## src/rtl/alu_share_pkg.sv

```systemverilog
// Shared definitions for the ALU-sharing arbiter: funct3 codes, widths,
// the per-requester operation record and flattened-bus slice helpers.
package alu_share_pkg;

    localparam int XLEN    = 32;
    localparam int SHAMT_W = 5;
    localparam int IDX_W   = 2;

    localparam logic [2:0] FUNCT3_ADD = 3'b000;
    localparam logic [2:0] FUNCT3_SLL = 3'b001;
    localparam logic [2:0] FUNCT3_AND = 3'b010;
    localparam logic [2:0] FUNCT3_OR  = 3'b011;
    localparam logic [2:0] FUNCT3_XOR = 3'b100;
    localparam logic [2:0] FUNCT3_SR  = 3'b101;

    typedef struct packed {
        logic [XLEN-1:0] a;
        logic [XLEN-1:0] b;
        logic [2:0]      funct3;
        logic            funct7;
    } alu_op_t;

    // Low bit of element idx inside a flattened bus of w-bit elements.
    function automatic int slice_lo(input int idx, input int w);
        return idx * w;
    endfunction

    function automatic logic is_shift(input logic [2:0] funct3);
        return (funct3 == FUNCT3_SLL) || (funct3 == FUNCT3_SR);
    endfunction

    // Shifts only honour the low SHAMT_W bits of operand B.
    function automatic logic [XLEN-1:0] condition_b(input logic [2:0] funct3,
                                                    input logic [XLEN-1:0] b);
        return is_shift(funct3) ? {{(XLEN-SHAMT_W){1'b0}}, b[SHAMT_W-1:0]} : b;
    endfunction

endpackage

```

## src/rtl/alu_share_rr_arbiter.sv

```systemverilog
// Combinational round-robin picker: first eligible index at or after rr_ptr,
// wrapping past N-1 back to 0.
module rr_arbiter
    import alu_share_pkg::*;
#(
    parameter int N = 2
) (
    input  logic [N-1:0]     eligible,
    input  logic [IDX_W-1:0] rr_ptr,
    output logic [N-1:0]     grant,
    output logic [IDX_W-1:0] grant_idx,
    output logic             any_grant
);

    function automatic int wrap(input int x);
        return (x >= N) ? x - N : x;
    endfunction

    // NOTE: every output gets a default before the search loop, otherwise the
    // paths that find no eligible requester would infer latches.
    always_comb begin
        grant     = '0;
        grant_idx = '0;
        any_grant = 1'b0;
        for (int k = 0; k < N; k++) begin
            if (!any_grant && eligible[wrap(int'(rr_ptr) + k)]) begin
                grant[wrap(int'(rr_ptr) + k)] = 1'b1;
                grant_idx                     = IDX_W'(wrap(int'(rr_ptr) + k));
                any_grant                     = 1'b1;
            end
        end
    end

endmodule

```

## src/rtl/alu_share_arbiter.sv

```systemverilog
// Shares one combinational ALU between NUM_REQ requesters: round-robin grant,
// operand drive with shift masking, one-entry response slot per requester.
module alu_share_arbiter
    import alu_share_pkg::*;
#(
    parameter int NUM_REQ = 2,
    parameter int TAG_W   = 4
) (
    input  logic                     clk,
    input  logic                     rst,
    input  logic [NUM_REQ-1:0]       req_valid,
    output logic [NUM_REQ-1:0]       req_ready,
    input  logic [NUM_REQ*XLEN-1:0]  req_a,
    input  logic [NUM_REQ*XLEN-1:0]  req_b,
    input  logic [NUM_REQ*3-1:0]     req_funct3,
    input  logic [NUM_REQ-1:0]       req_funct7,
    input  logic [NUM_REQ*TAG_W-1:0] req_tag,
    output logic [NUM_REQ-1:0]       rsp_valid,
    input  logic [NUM_REQ-1:0]       rsp_ready,
    output logic [NUM_REQ*XLEN-1:0]  rsp_result,
    output logic [NUM_REQ*TAG_W-1:0] rsp_tag,
    output logic [XLEN-1:0]          alu_a,
    output logic [XLEN-1:0]          alu_b,
    output logic [2:0]               alu_funct3,
    output logic                     alu_funct7,
    input  logic [XLEN-1:0]          alu_result,
    output logic                     alu_busy,
    output logic [IDX_W-1:0]         grant_id,
    output logic [31:0]              conflict_cnt
);

    logic [NUM_REQ-1:0] eligible;
    logic [NUM_REQ-1:0] grant;
    logic [IDX_W-1:0]   grant_idx;
    logic [IDX_W-1:0]   rr_ptr;
    logic               any_grant;
    logic               conflict;
    alu_op_t            sel_op;

    // A slot that is draining this cycle can already take the next result.
    assign eligible = req_valid & (~rsp_valid | rsp_ready);
    assign conflict = ($countones(eligible) >= 2);

    rr_arbiter #(.N(NUM_REQ)) u_rr (
        .eligible  (eligible),
        .rr_ptr    (rr_ptr),
        .grant     (grant),
        .grant_idx (grant_idx),
        .any_grant (any_grant)
    );

    assign req_ready = grant;
    assign alu_busy  = any_grant;
    assign grant_id  = grant_idx;

    always_comb begin
        sel_op = '0;
        for (int i = 0; i < NUM_REQ; i++) begin
            if (grant[i]) begin
                sel_op.a      = req_a[slice_lo(i, XLEN) +: XLEN];
                sel_op.b      = req_b[slice_lo(i, XLEN) +: XLEN];
                sel_op.funct3 = req_funct3[slice_lo(i, 3) +: 3];
                sel_op.funct7 = req_funct7[i];
            end
        end
    end

    // With no grant sel_op is all-zero, so the ALU sees an idle ADD of zeros.
    assign alu_a      = sel_op.a;
    assign alu_b      = condition_b(sel_op.funct3, sel_op.b);
    assign alu_funct3 = sel_op.funct3;
    assign alu_funct7 = sel_op.funct7;

    // NOTE: state updates use non-blocking assignments so every register samples
    // the same pre-edge values regardless of statement order. The response
    // buffers are reset too, since their contents are visible on the ports.
    always_ff @(posedge clk or posedge rst) begin
        if (rst) begin
            rsp_valid    <= '0;
            rsp_result   <= '0;
            rsp_tag      <= '0;
            rr_ptr       <= '0;
            conflict_cnt <= '0;
        end else begin
            for (int i = 0; i < NUM_REQ; i++) begin
                if (grant[i]) begin
                    rsp_valid[i]                          <= 1'b1;
                    rsp_result[slice_lo(i, XLEN) +: XLEN] <= alu_result;
                    rsp_tag[slice_lo(i, TAG_W) +: TAG_W]  <= req_tag[slice_lo(i, TAG_W) +: TAG_W];
                end else if (rsp_ready[i]) begin
                    rsp_valid[i] <= 1'b0;
                end
            end
            if (any_grant) begin
                rr_ptr <= (grant_idx == IDX_W'(NUM_REQ - 1)) ? '0 : grant_idx + 1'b1;
            end
            if (conflict && (conflict_cnt != 32'hFFFF_FFFF)) begin
                conflict_cnt <= conflict_cnt + 32'd1;
            end
        end
    end

endmodule

```

## config.mk

```make
export PLATFORM = asap7
export DESIGN_NAME = alu_share_arbiter
export DESIGN_NICKNAME = d
export VERILOG_FILES = /design/src/rtl/alu_share_pkg.sv /design/src/rtl/alu_share_rr_arbiter.sv /design/src/rtl/alu_share_arbiter.sv
export SDC_FILE = /design/constraint.sdc
export NUM_CORES = 1
export LEC_CHECK = 0
export BUFFER_PORTS_ARGS = -buffer_cell BUFx2_ASAP7_75t_R
export CORE_UTILIZATION = 47
export CORNER = TC
export DETAILED_ROUTE_END_ITERATION = 8
export GPL_TIMING_DRIVEN = 0
export PLACE_DENSITY = 0.88
export SLEW_MARGIN = 20
export SYNTH_ARGS = -nofsm -noshare
export SYNTH_HDL_FRONTEND = slang
export SYNTH_SLANG_ARGS = --single-unit
```

## constraint.sdc

```tcl
# times in ps, capacitances in fF
create_clock -name clk -period 800 [get_ports clk]
set_input_delay 40 -clock clk [delete_from_list [all_inputs] [get_ports clk]]
set_output_delay 40 -clock clk [all_outputs]
set_load 2 [all_outputs]
```

==> impl_metrics.ini, run 1 <==
[logic_synthesis]
ys_ff_latch = 108
synth.distinct_cells = 22
syn_area_per_cell_um2 = 0.138
synth_area_leaders = DFFASRHQNx1 (47%), AO32x1 (9.1%), OA21x2 (8.8%)
synth_top_area_cell = DFFASRHQNx1
synth_cells = 627
synth.top_cell.area_share = 0.472
seq_area_frac_synth = 0.472
yosysWarnings = 1
syn-cell-area_um2 = 86.8

[global_routing]
grt_pass1_wl_um = 4260
track_usage = 0.138
grt_max_degree = 48
grt_overflow = 0
grt_pass1_vias = 8153

[sta]
fin_skew_ps = 6.75
rsz0062_at_grt = no
max-slew-margin-rel = 0.778
slew_violations = 0
setup_viol = 0
hold_violations = 0
worstMarginPinSlew_ps = 71.0
period_share = 0.539
timing.setup.tns_ps = 0
period_needed_ps = 431
fmax_ghz = 2.32

[pwr]
powerDensity_mw_per_mm2 = 4200
irDropWorstVdd_mv = 1.43
p_leak_uw = 0.0945

[clock_network]
cts_buffers = 9
root_buffer = BUFx4
cts_tree = built
cts_num_sinks = 108
path_clk_slew_ps = 32
clock_latency_ps = 69
ctsLongestPathBuffers = 2
cts_setup_buffers = 0
cts_htree_levels = 3
ctsResizeCount = 0

[detailed_routing]
ant_nets = 0
vias = 8777
drc = 0
drtPass1Iterations = 4
viasPerCell = 7.00
avgRoutedWirePerCell_um = 2.29
drt_iter0_markers = 253
wl_um = 2870

[finish]
fin_cells = 1253
layout_commonest_cell = BUFx2
nNetsFinal = 1331
final_cell_mix = BUFx2 (449), INVx1 (116), DFFASRHQNx1 (108), TIEHIx1 (108), OA21x2 (75)
fillers = 915
final_util = 0.691
stdcell_area_um2 = 126
diodes = 0
syn_to_final_growth_pct = 45.7
drive_gt1_frac = 0.559

[floorplanning]
core_area_um2 = 183
die_h_um = 15.6
die_x_um = 15.6
pin_count = 361
start_util = 0.474
rows = 50
die-area_um2 = 243

[critical_path]
required_ps = 760
crit_path_start_kind = register
worstPathArrival_ps = 391
crit_type = reg2out
cp_max_fo = 10
worstSetupEndpointType = output pin

[hold_path]
hold_path_class = in2reg

[status]
status = completed

[placement]
place_area_um2 = 122
dp_cells = 1196
portBuffers = 360
place_congestion = 0.671
hpwl_um = 2290

[job]
drv_cap = 0
-- area by class of cell --
class                   count  area [µm²]  area share
flip-flops and latches    108        40.9       0.324
clock inverters             5       0.744     0.00588
clock buffers              10        1.12     0.00888
multi-input cells         351        37.0       0.293
well taps                 100        2.92      0.0231
inverters                 117        5.16      0.0408
plain buffers              50        3.69      0.0292
tie cells                 108        4.72      0.0373
repair buffers            404        30.2       0.239
-- metal layers --
metal	GRT usage	vias up	wire (µm)
M7	0	-	0
M6	0	0	0
M5	0.0604	0	233
M4	0.0852	251	575
M3	0.246	974	1200
M2	0.297	4473	857
M1	-	3079	-
-- Yosys cell counts --
cell	n
NAND2x1	4
NOR3x1	2
AND3x1	1
OR4x1	23
NOR2x1	2
BUFx2	47
OR2x2	42
OAI21x1	5
BUFx3	3
AND2x2	29
AND4x1	1
AO32x1	68
OR3x1	17
TIEHIx1	1
XNOR2x2	26
AO21x1	38
XNOR2x1	3
OA211x2	2
OR5x1	13
INVx1	117
OA21x2	75
DFFASRHQNx1	108
-- registers in the layout, summed over array words and instances (netlist names) --
| name | cells |
|---|---|
| conflict_cnt | 32 |
| rsp_valid | 2 |
| rr_ptr | 2 |
| rsp_tag | 8 |
| rsp_result | 64 |
-- critical path, cell delays in order, from the launching register on --
cell	delay [ps]
DFFASRHQNx1	74
OA21x2	34
AO21x1	25
INVx1	30
AND3x1	33
NOR2x1	32
BUFx2	43
AND2x2	27
BUFx2	23
-- where the power goes --
part	switching [µW]	total [µW]	leakage [µW]	internal, µW
Combinational	127	252	0.0732	125
Clock	56.6	86.5	0.00206	29.9
Sequential	13.8	194	0.0192	180
Total	197	532	0.0945	335
-- timing repair --
item                                   CTS  global route
endpoints found under the hold margin   57             0
setup endpoints to repair                0             0
hold buffers                            42             0
-- stage by stage --
| step | total power (µW) | hold slack (ps) | worst slack (ps) |
|---|---|---|---|
| 6_report | 532 | 5.02 | 369 |
| 5_1_grt | 550 | 0.158 | 349 |
| 4_1_cts | 532 | 3.24 | 368 |
| 3_5_place_dp | 445 | 53.5 | 449 |
| 3_3_place_gp | 441 | 54.5 | 381 |
| 2_1_floorplan | 353 | 36.8 | 472 |
-- final timing paths --
path,from,slack (ps),to,cells after the start
max,rsp_valid[0],369,alu_b[18],8
min,req_tag[6],5,rsp_tag[6],3
max reg2reg,conflict_cnt[24],459,conflict_cnt[17],6
min reg2reg,rsp_valid[0],60,rsp_valid[0],1
max in group asynchronous,rst,672,rsp_result[8],6
min in group asynchronous,rst,9,conflict_cnt[29],4
-- cells by family (layout without fill, tap and decap cells) --
| family | after synthesis | count (layout) | share of synthesized area |
|---|---|---|---|
| AO/OA/AOI/OAI | 188 | 188 | 0.227 |
| buffers and inverters | 167 | 586 | 0.101 |
| AND/OR/NAND/NOR | 134 | 134 | 0.145 |
| flip-flops | 108 | 108 | 0.472 |
| XOR/XNOR | 29 | 29 | 0.0541 |
| other | 1 | 108 | 0.000504 |
Note: power is estimated with default switching activity, not from simulation.
==> run 2, diff against run 1 <==
--- a/config.mk
+++ b/config.mk
@@ -5,12 +5,13 @@
 export SDC_FILE = /design/constraint.sdc
 export NUM_CORES = 1
 export LEC_CHECK = 0
+export ABC_AREA = 1
 export BUFFER_PORTS_ARGS = -buffer_cell BUFx2_ASAP7_75t_R
-export CORE_UTILIZATION = 47
+export CORE_UTILIZATION = 44
 export CORNER = TC
 export DETAILED_ROUTE_END_ITERATION = 8
 export GPL_TIMING_DRIVEN = 0
-export PLACE_DENSITY = 0.88
+export PLACE_DENSITY = 0.85
 export SLEW_MARGIN = 20
 export SYNTH_ARGS = -nofsm -noshare
 export SYNTH_HDL_FRONTEND = slang
==> constraint.sdc (replaced) <==
# times in ps, capacitances in fF
create_clock -name clk -period 350 [get_ports clk]
set_input_delay 17.5 -clock clk [delete_from_list [all_inputs] [get_ports clk]]
set_output_delay 17.5 -clock clk [all_outputs]
set_load 2 [all_outputs]
==> run 2 against run 1 <==
Effect of this change: the flow now finishes with violations (negative setup slack); critical path depth stayed put; flip-flop and latch count stayed put; clock skew is 0.27 ps higher; worst hold slack worse by 1.7 ps; power grew to 3.3 times the previous value; area after synthesis is 12% higher; worst setup slack worse by 390 ps; count of clock-buffer cells in the layout is 1 lower; global-route usage is 0.096 points lower; sequential share of layout area is 5.3 points lower; sequential power grew to 2.9 times the previous value.
==> impl_metrics.ini, run 2 <==
[placement]
place_area_um2 = 132
portBuffers = 360
place_congestion = 0.638
hpwl_um = 2490
dp_slack_ps = -14.4

[pwr]
irDropWorstVdd_mv = 3.45
p_leak_uw = 0.114
powerDensity_mw_per_mm2 = 11500

[logic_synthesis]
yosysWarnings = 1
synth_area_leaders = DFFASRHQNx1 (42%), NOR2x1 (7.8%), AO21x1 (6.7%)
yosysMostFrequentCell = INVx1
synth_common_cells = INVx1 (128), DFFASRHQNx1 (108), NOR2x1 (87), AO21x1 (74), AND2x2 (50)
synth.distinct_cells = 28
syn-cell-area_um2 = 97.3
async_reset_ff_frac = 1.00
seq_area_frac_synth = 0.421
synth_top_area_cell = DFFASRHQNx1
ys_ff_latch = 108
yosys_most_used_dff = DFFASRHQNx1
synth.top_cell.area_share = 0.421
syn_area_per_cell_um2 = 0.134
synth_cells = 727

[status]
status = complete, but fails checks
failed_checks = negative setup slack

[global_routing]
track_usage = 0.137
grt_pass1_vias = 9355
grt_overflow = 0
grt_max_degree = 46
grt_pass1_wl_um = 4870

[finish]
max_flop_register = rsp_result
diodes = 0
stdcell_area_um2 = 151
final_cell_mix = BUFx2 (477), INVx1 (125), DFFASRHQNx1 (108), TIEHIx1 (108), NOR2x1 (85)
top_regs = rsp_result: 64 flops, conflict_cnt: 32 flops, rsp_tag: 8 flops
largest_register_ffs = 64
drive_gt1_frac = 0.511
seqCellArea_um2 = 40.9
nNetsFinal = 1560
multi_input_area_um2 = 47.8
fillers = 1036
syn_to_final_growth_pct = 55.6
layout_commonest_cell = BUFx2

[detailed_routing]
avgRoutedWirePerCell_um = 2.17
vias = 9406
wl_um = 3240
drt_iter0_markers = 209
drtPass1Iterations = 4
drc = 0
viasPerCell = 6.31
ant_nets = 0

[critical_path]
crit_path_start_kind = register
worstSetupEndpointType = output pin
required_ps = 333
cp_slowest_stage_delay_ps = 70
cp_max_fo = 10
cp_slowest_cell = DFFASRHQNx1
crit_type = reg2out
worstPathArrival_ps = 353
path_cells = OAI21x1, NOR2x2, AOI21x1, INVx2, BUFx6f, BUFx12f, AO22x1, BUFx2

[floorplanning]
die_x_um = 16.9
pin_count = 361
die-area_um2 = 285
start_util = 0.451
core_area_um2 = 216
rows = 54
die_h_um = 16.9

[sta]
fmax_ghz = 2.70
finalWorstSetupSlack_ps = -20.8
hold_violations = 0
timing.setup.tns_ps = -969
period_needed_ps = 371
worstMarginPinSlew_ps = 137
rsz0062_at_grt = yes
period_share = 1.06
slew_violations = 0
max-slew-margin-rel = 0.573
fin_skew_ps = 7.01
setup_viol = 68

[clock_network]
cts_num_sinks = 108
root_buffer = BUFx4
cts_htree_levels = 3
clock_latency_ps = 70
path_clk_slew_ps = 36
ctsLongestPathBuffers = 2
cts_tree = built
cts_buffers = 9

[hold_path]
hold_path_class = in2reg

[job]
drv_cap = 0
-- run 2: worst max-delay path, delay by kind of cell, from the launching register on --
family / cells / cell delay (ps)
buffers and inverters: 4 / 98
AO/OA/AOI/OAI: 3 / 83
flip-flops: 1 / 70
AND/OR/NAND/NOR: 1 / 26
-- run 2: timing repair --
item                       4_1_cts  5_1_grt
hold endpoints to repair       105        8
setup buffers                   11        2
gates resized for setup        154       20
cloned                           3        0
hold buffers                   149        7
pin swaps                       25        5
setup endpoints to repair       91       91
-- run 2: stage by stage --
| stage | utilization | hold slack, ps | power (µW) | std cells |
|---|---|---|---|---|
| global route | 0.701 | 0.173 | 1790 | 1491 |
| floorplan | - | 14.3 | 1100 | 834 |
| CTS | 0.696 | 0.0306 | 1720 | 1483 |
| finish | 0.701 | 3.34 | 1730 | 1491 |
| detailed placement | 0.613 | 34.2 | 1390 | 1304 |
| global placement | 0.609 | 33.8 | 1380 | 1302 |
-- run 2: area by class of cell --
class / count / area share
well taps: 108 / 0.0208
multi-input cells: 446 / 0.316
clock buffers: 9 / 0.00607
repair buffers: 534 / 0.281
plain buffers: 41 / 0.0316
tie cells: 108 / 0.0312
inverters: 130 / 0.0384
clock inverters: 7 / 0.00414
flip-flops and latches: 108 / 0.271
-- run 2: power by group --
part,switching [µW],internal [µW]
logic,485,496
clock network,133,57.3
registers,97.1,465
-- run 2: path summary, 6_finish.rpt --
check / start / depth (start not counted) / slack [ps] / to
setup / recovery: rsp_valid[0] / 8 / -21 / alu_a[28]
hold / removal: alu_result[5] / 4 / 3 / rsp_result[5]
setup reg to reg: rsp_valid[0] / 10 / 16 / rsp_result[19]
hold reg to reg: conflict_cnt[31] / 1 / 64 / conflict_cnt[31]
max in group asynchronous: rst / 6 / 260 / conflict_cnt[19]
min in group asynchronous: rst / 6 / 16 / rsp_result[25]
-- run 2: cells by family after synthesis --
group | count (synthesis) | share of synthesized area
compound gates | 212 | 0.246
xor+xnor | 24 | 0.0397
buf+inv | 172 | 0.0923
flops | 108 | 0.421
other cells | 1 | 0.000450
simple gates | 210 | 0.200
-- run 2: metal layers --
| metal | wire (µm) | vias up | global-route usage | share of wire |
|---|---|---|---|---|
| M7 | 0 | - | 0 | 0 |
| M1 | - | 3504 | - | - |
| M2 | 902 | 4890 | 0.238 | 0.28 |
| M6 | 0 | 0 | 0 | 0 |
| M4 | 462 | 226 | 0.0742 | 0.14 |
| M5 | 283 | 0 | 0.0723 | 0.087 |
| M3 | 1590 | 786 | 0.289 | 0.49 |
==> run 3, diff against run 2 <==
--- a/config.mk
+++ b/config.mk
@@ -5,9 +5,9 @@
 export SDC_FILE = /design/constraint.sdc
 export NUM_CORES = 1
 export LEC_CHECK = 0
-export ABC_AREA = 1
+export ABC_AREA = 0
 export BUFFER_PORTS_ARGS = -buffer_cell BUFx2_ASAP7_75t_R
-export CORE_UTILIZATION = 44
+export CORE_UTILIZATION = 43
 export CORNER = TC
 export DETAILED_ROUTE_END_ITERATION = 8
 export GPL_TIMING_DRIVEN = 0
==> run 3 against run 2 <==
Effect of this change: the flow now finishes without violations; sequential power is 21% lower; via count fell by 0.95%; non-clock buffer count fell by 30; final cell count fell by 9.7%; worst setup slack improved by 24 ps; first-iteration DRC count up 18%; global-route usage grew 0.21 points; die area fell by 7.7%; critical endpoint is now alu_b[15]; largest cell class is now buffers; largest power group unchanged; highest routed layer unchanged.
==> impl_metrics.ini, run 3 (synthesis gave the netlist of run 1 again) <==
[critical_path]
rrSetupSlack_ps = 12
crit_type = reg2out
crit_path_start_kind = register
reg2reg_depth = 6
cp_slowest_stage_delay_ps = 66
cp_max_fo = 10
worstSetupEndpointType = output pin
worstPathArrival_ps = 330
required_ps = 333
r2r-start = conflict_cnt[1]
path_cells = OA21x2, AO21x1, INVx2, AND3x4, NOR2x2, BUFx6f, AND2x2, BUFx3
cp_slowest_cell = DFFASRHQNx1
rr_endpoint = conflict_cnt[17]

[floorplanning]
die_h_um = 16.2
die-area_um2 = 263
rows = 52
start_util = 0.437
die_x_um = 16.2
core_area_um2 = 199
pin_count = 361

[detailed_routing]
avgRoutedWirePerCell_um = 2.38
m2Wirelength_um = 992
vias = 9317
drtPass1Iterations = 4
drc = 0
wl_m4_um = 625
drt_iter0_markers = 247
ant_nets = 0
viasPerCell = 6.92
wl_um = 3210
dr_wl_m3_um = 1350

[sta]
period_share = 0.992
period_needed_ps = 347
setup_viol = 0
max-slew-margin-rel = 0.595
fin_skew_ps = 5.52
timing.setup.tns_ps = 0
worstMarginPinSlew_ps = 130
rsz0062_at_grt = yes
fmax_ghz = 2.88
slew_violations = 0
hold_violations = 0

[clock_network]
root_buffer = BUFx4
cts_num_sinks = 108
ctsLongestPathBuffers = 2
path_clk_slew_ps = 30
clock_latency_ps = 68
cts_tree = built
cts_buffers = 9
cts_htree_levels = 3

[finish]
top_regs = rsp_result: 64 flops, conflict_cnt: 32 flops, rsp_tag: 8 flops
diodes = 0
multi_input_area_um2 = 37.5
seqCellArea_um2 = 40.9
max_flop_register = rsp_result
final_cell_mix = BUFx2 (487), INVx1 (115), DFFASRHQNx1 (108), TIEHIx1 (108), OA21x2 (75)
final_util = 0.681
nNetsFinal = 1422
syn_to_final_growth_pct = 55.8
fillers = 988
drive_gt1_frac = 0.594
largest_register_ffs = 64
layout_commonest_cell = BUFx2

[global_routing]
grt_max_degree = 44
grt_pass1_wl_um = 4600
grt_pass1_vias = 8402
track_usage = 0.139
grt_overflow = 0

[pwr]
irDropWorstVdd_mv = 3.34
p_leak_uw = 0.106
powerDensity_mw_per_mm2 = 9320

[job]
drv_cap = 0

[placement]
place_congestion = 0.646
portBuffers = 360
hpwl_um = 2390

[hold_path]
hold_path_class = in2async

[status]
status = completed
==> run 3: cell count changes in the layout (fill, tap and decap cells not counted), moves of 27 or more <==
| cell | change |
|---|---|
| NOR2x1 | -84 |
| OAI21x1 | -27 |
| AO32x1 | +68 |
| OA21x2 | +75 |
| NAND2x1 | -44 |
| OR2x2 | +41 |
| AOI21x1 | -37 |
| AO22x2 | -28 |
| AOI22x1 | -28 |
| AO21x1 | -37 |
==> run 3: how the worst max path moves through the flow <==
stage,start,endpoint,slack [ps],cells after the start
global route,rsp_valid[0],alu_b[15],-9,8
floorplan,conflict_cnt[6],conflict_cnt[28],37,5
detailed placement,conflict_cnt[24],conflict_cnt[17],17,6
CTS,rsp_valid[0],alu_b[15],0.4,8
global placement,rst,rsp_tag[5],-51,2
finish,rsp_valid[0],alu_b[15],3,8
==> run 3: critical path, delay by kind of cell, from the launching register on <==
kind                   cells  cell delay (ps)
AO/OA/AOI/OAI              2               58
AND/OR/NAND/NOR            3               71
flip-flops                 1               66
buffers and inverters      3               65
==> run 3: timing repair <==
| action | in CTS | in global routing |
|---|---|---|
| resized for setup | 18 | 56 |
| pin swaps | 2 | 3 |
| hold endpoints to repair | 105 | 25 |
| setup endpoints to repair | 71 | 55 |
| hold buffers | 100 | 21 |
| setup buffers | 5 | 7 |
==> run 3: report_power, final <==
part / internal (µW) / switching (µW)
Sequential: 411 / 31.7
Clock: 70.5 / 118
Combinational: 323 / 307
==> run 3: cell type report <==
class                           instances  share of cell area
Sequential cell                       108               0.303
Timing Repair Buffer                  495               0.283
Multi-Input combinational cell        351               0.277
Inverter                              117              0.0383
Tie cell                              108              0.0349
Buffer                                 50              0.0305
Tap cell                              104              0.0224
Clock buffer                           11             0.00938
Clock inverter                          3             0.00205
==> run 3: through the flow <==
step | hold slack, ps | instance area [µm²] | total power, µW | std cells | worst slack, ps
after floorplan | 14.3 | 91.5 | 808 | 734 | 37.1
after global placement | 32.3 | 121 | 1010 | 1198 | -50.8
after detailed placement | 32.9 | 122 | 1020 | 1200 | 17.4
after CTS | 0.148 | 131 | 1230 | 1319 | 0.416
after global routing | 0.324 | 135 | 1300 | 1347 | -9.09
final | 3.92 | 135 | 1260 | 1347 | 2.97
==> run 3: layer usage <==
metal | global-route usage | up-vias | share of wire
M1 | - | 3262 | -
M2 | 0.314 | 4821 | 0.31
M7 | 0 | - | 0
M5 | 0.0583 | 0 | 0.074
M4 | 0.0814 | 229 | 0.19
M3 | 0.241 | 1005 | 0.42
M6 | 0 | 0 | 0
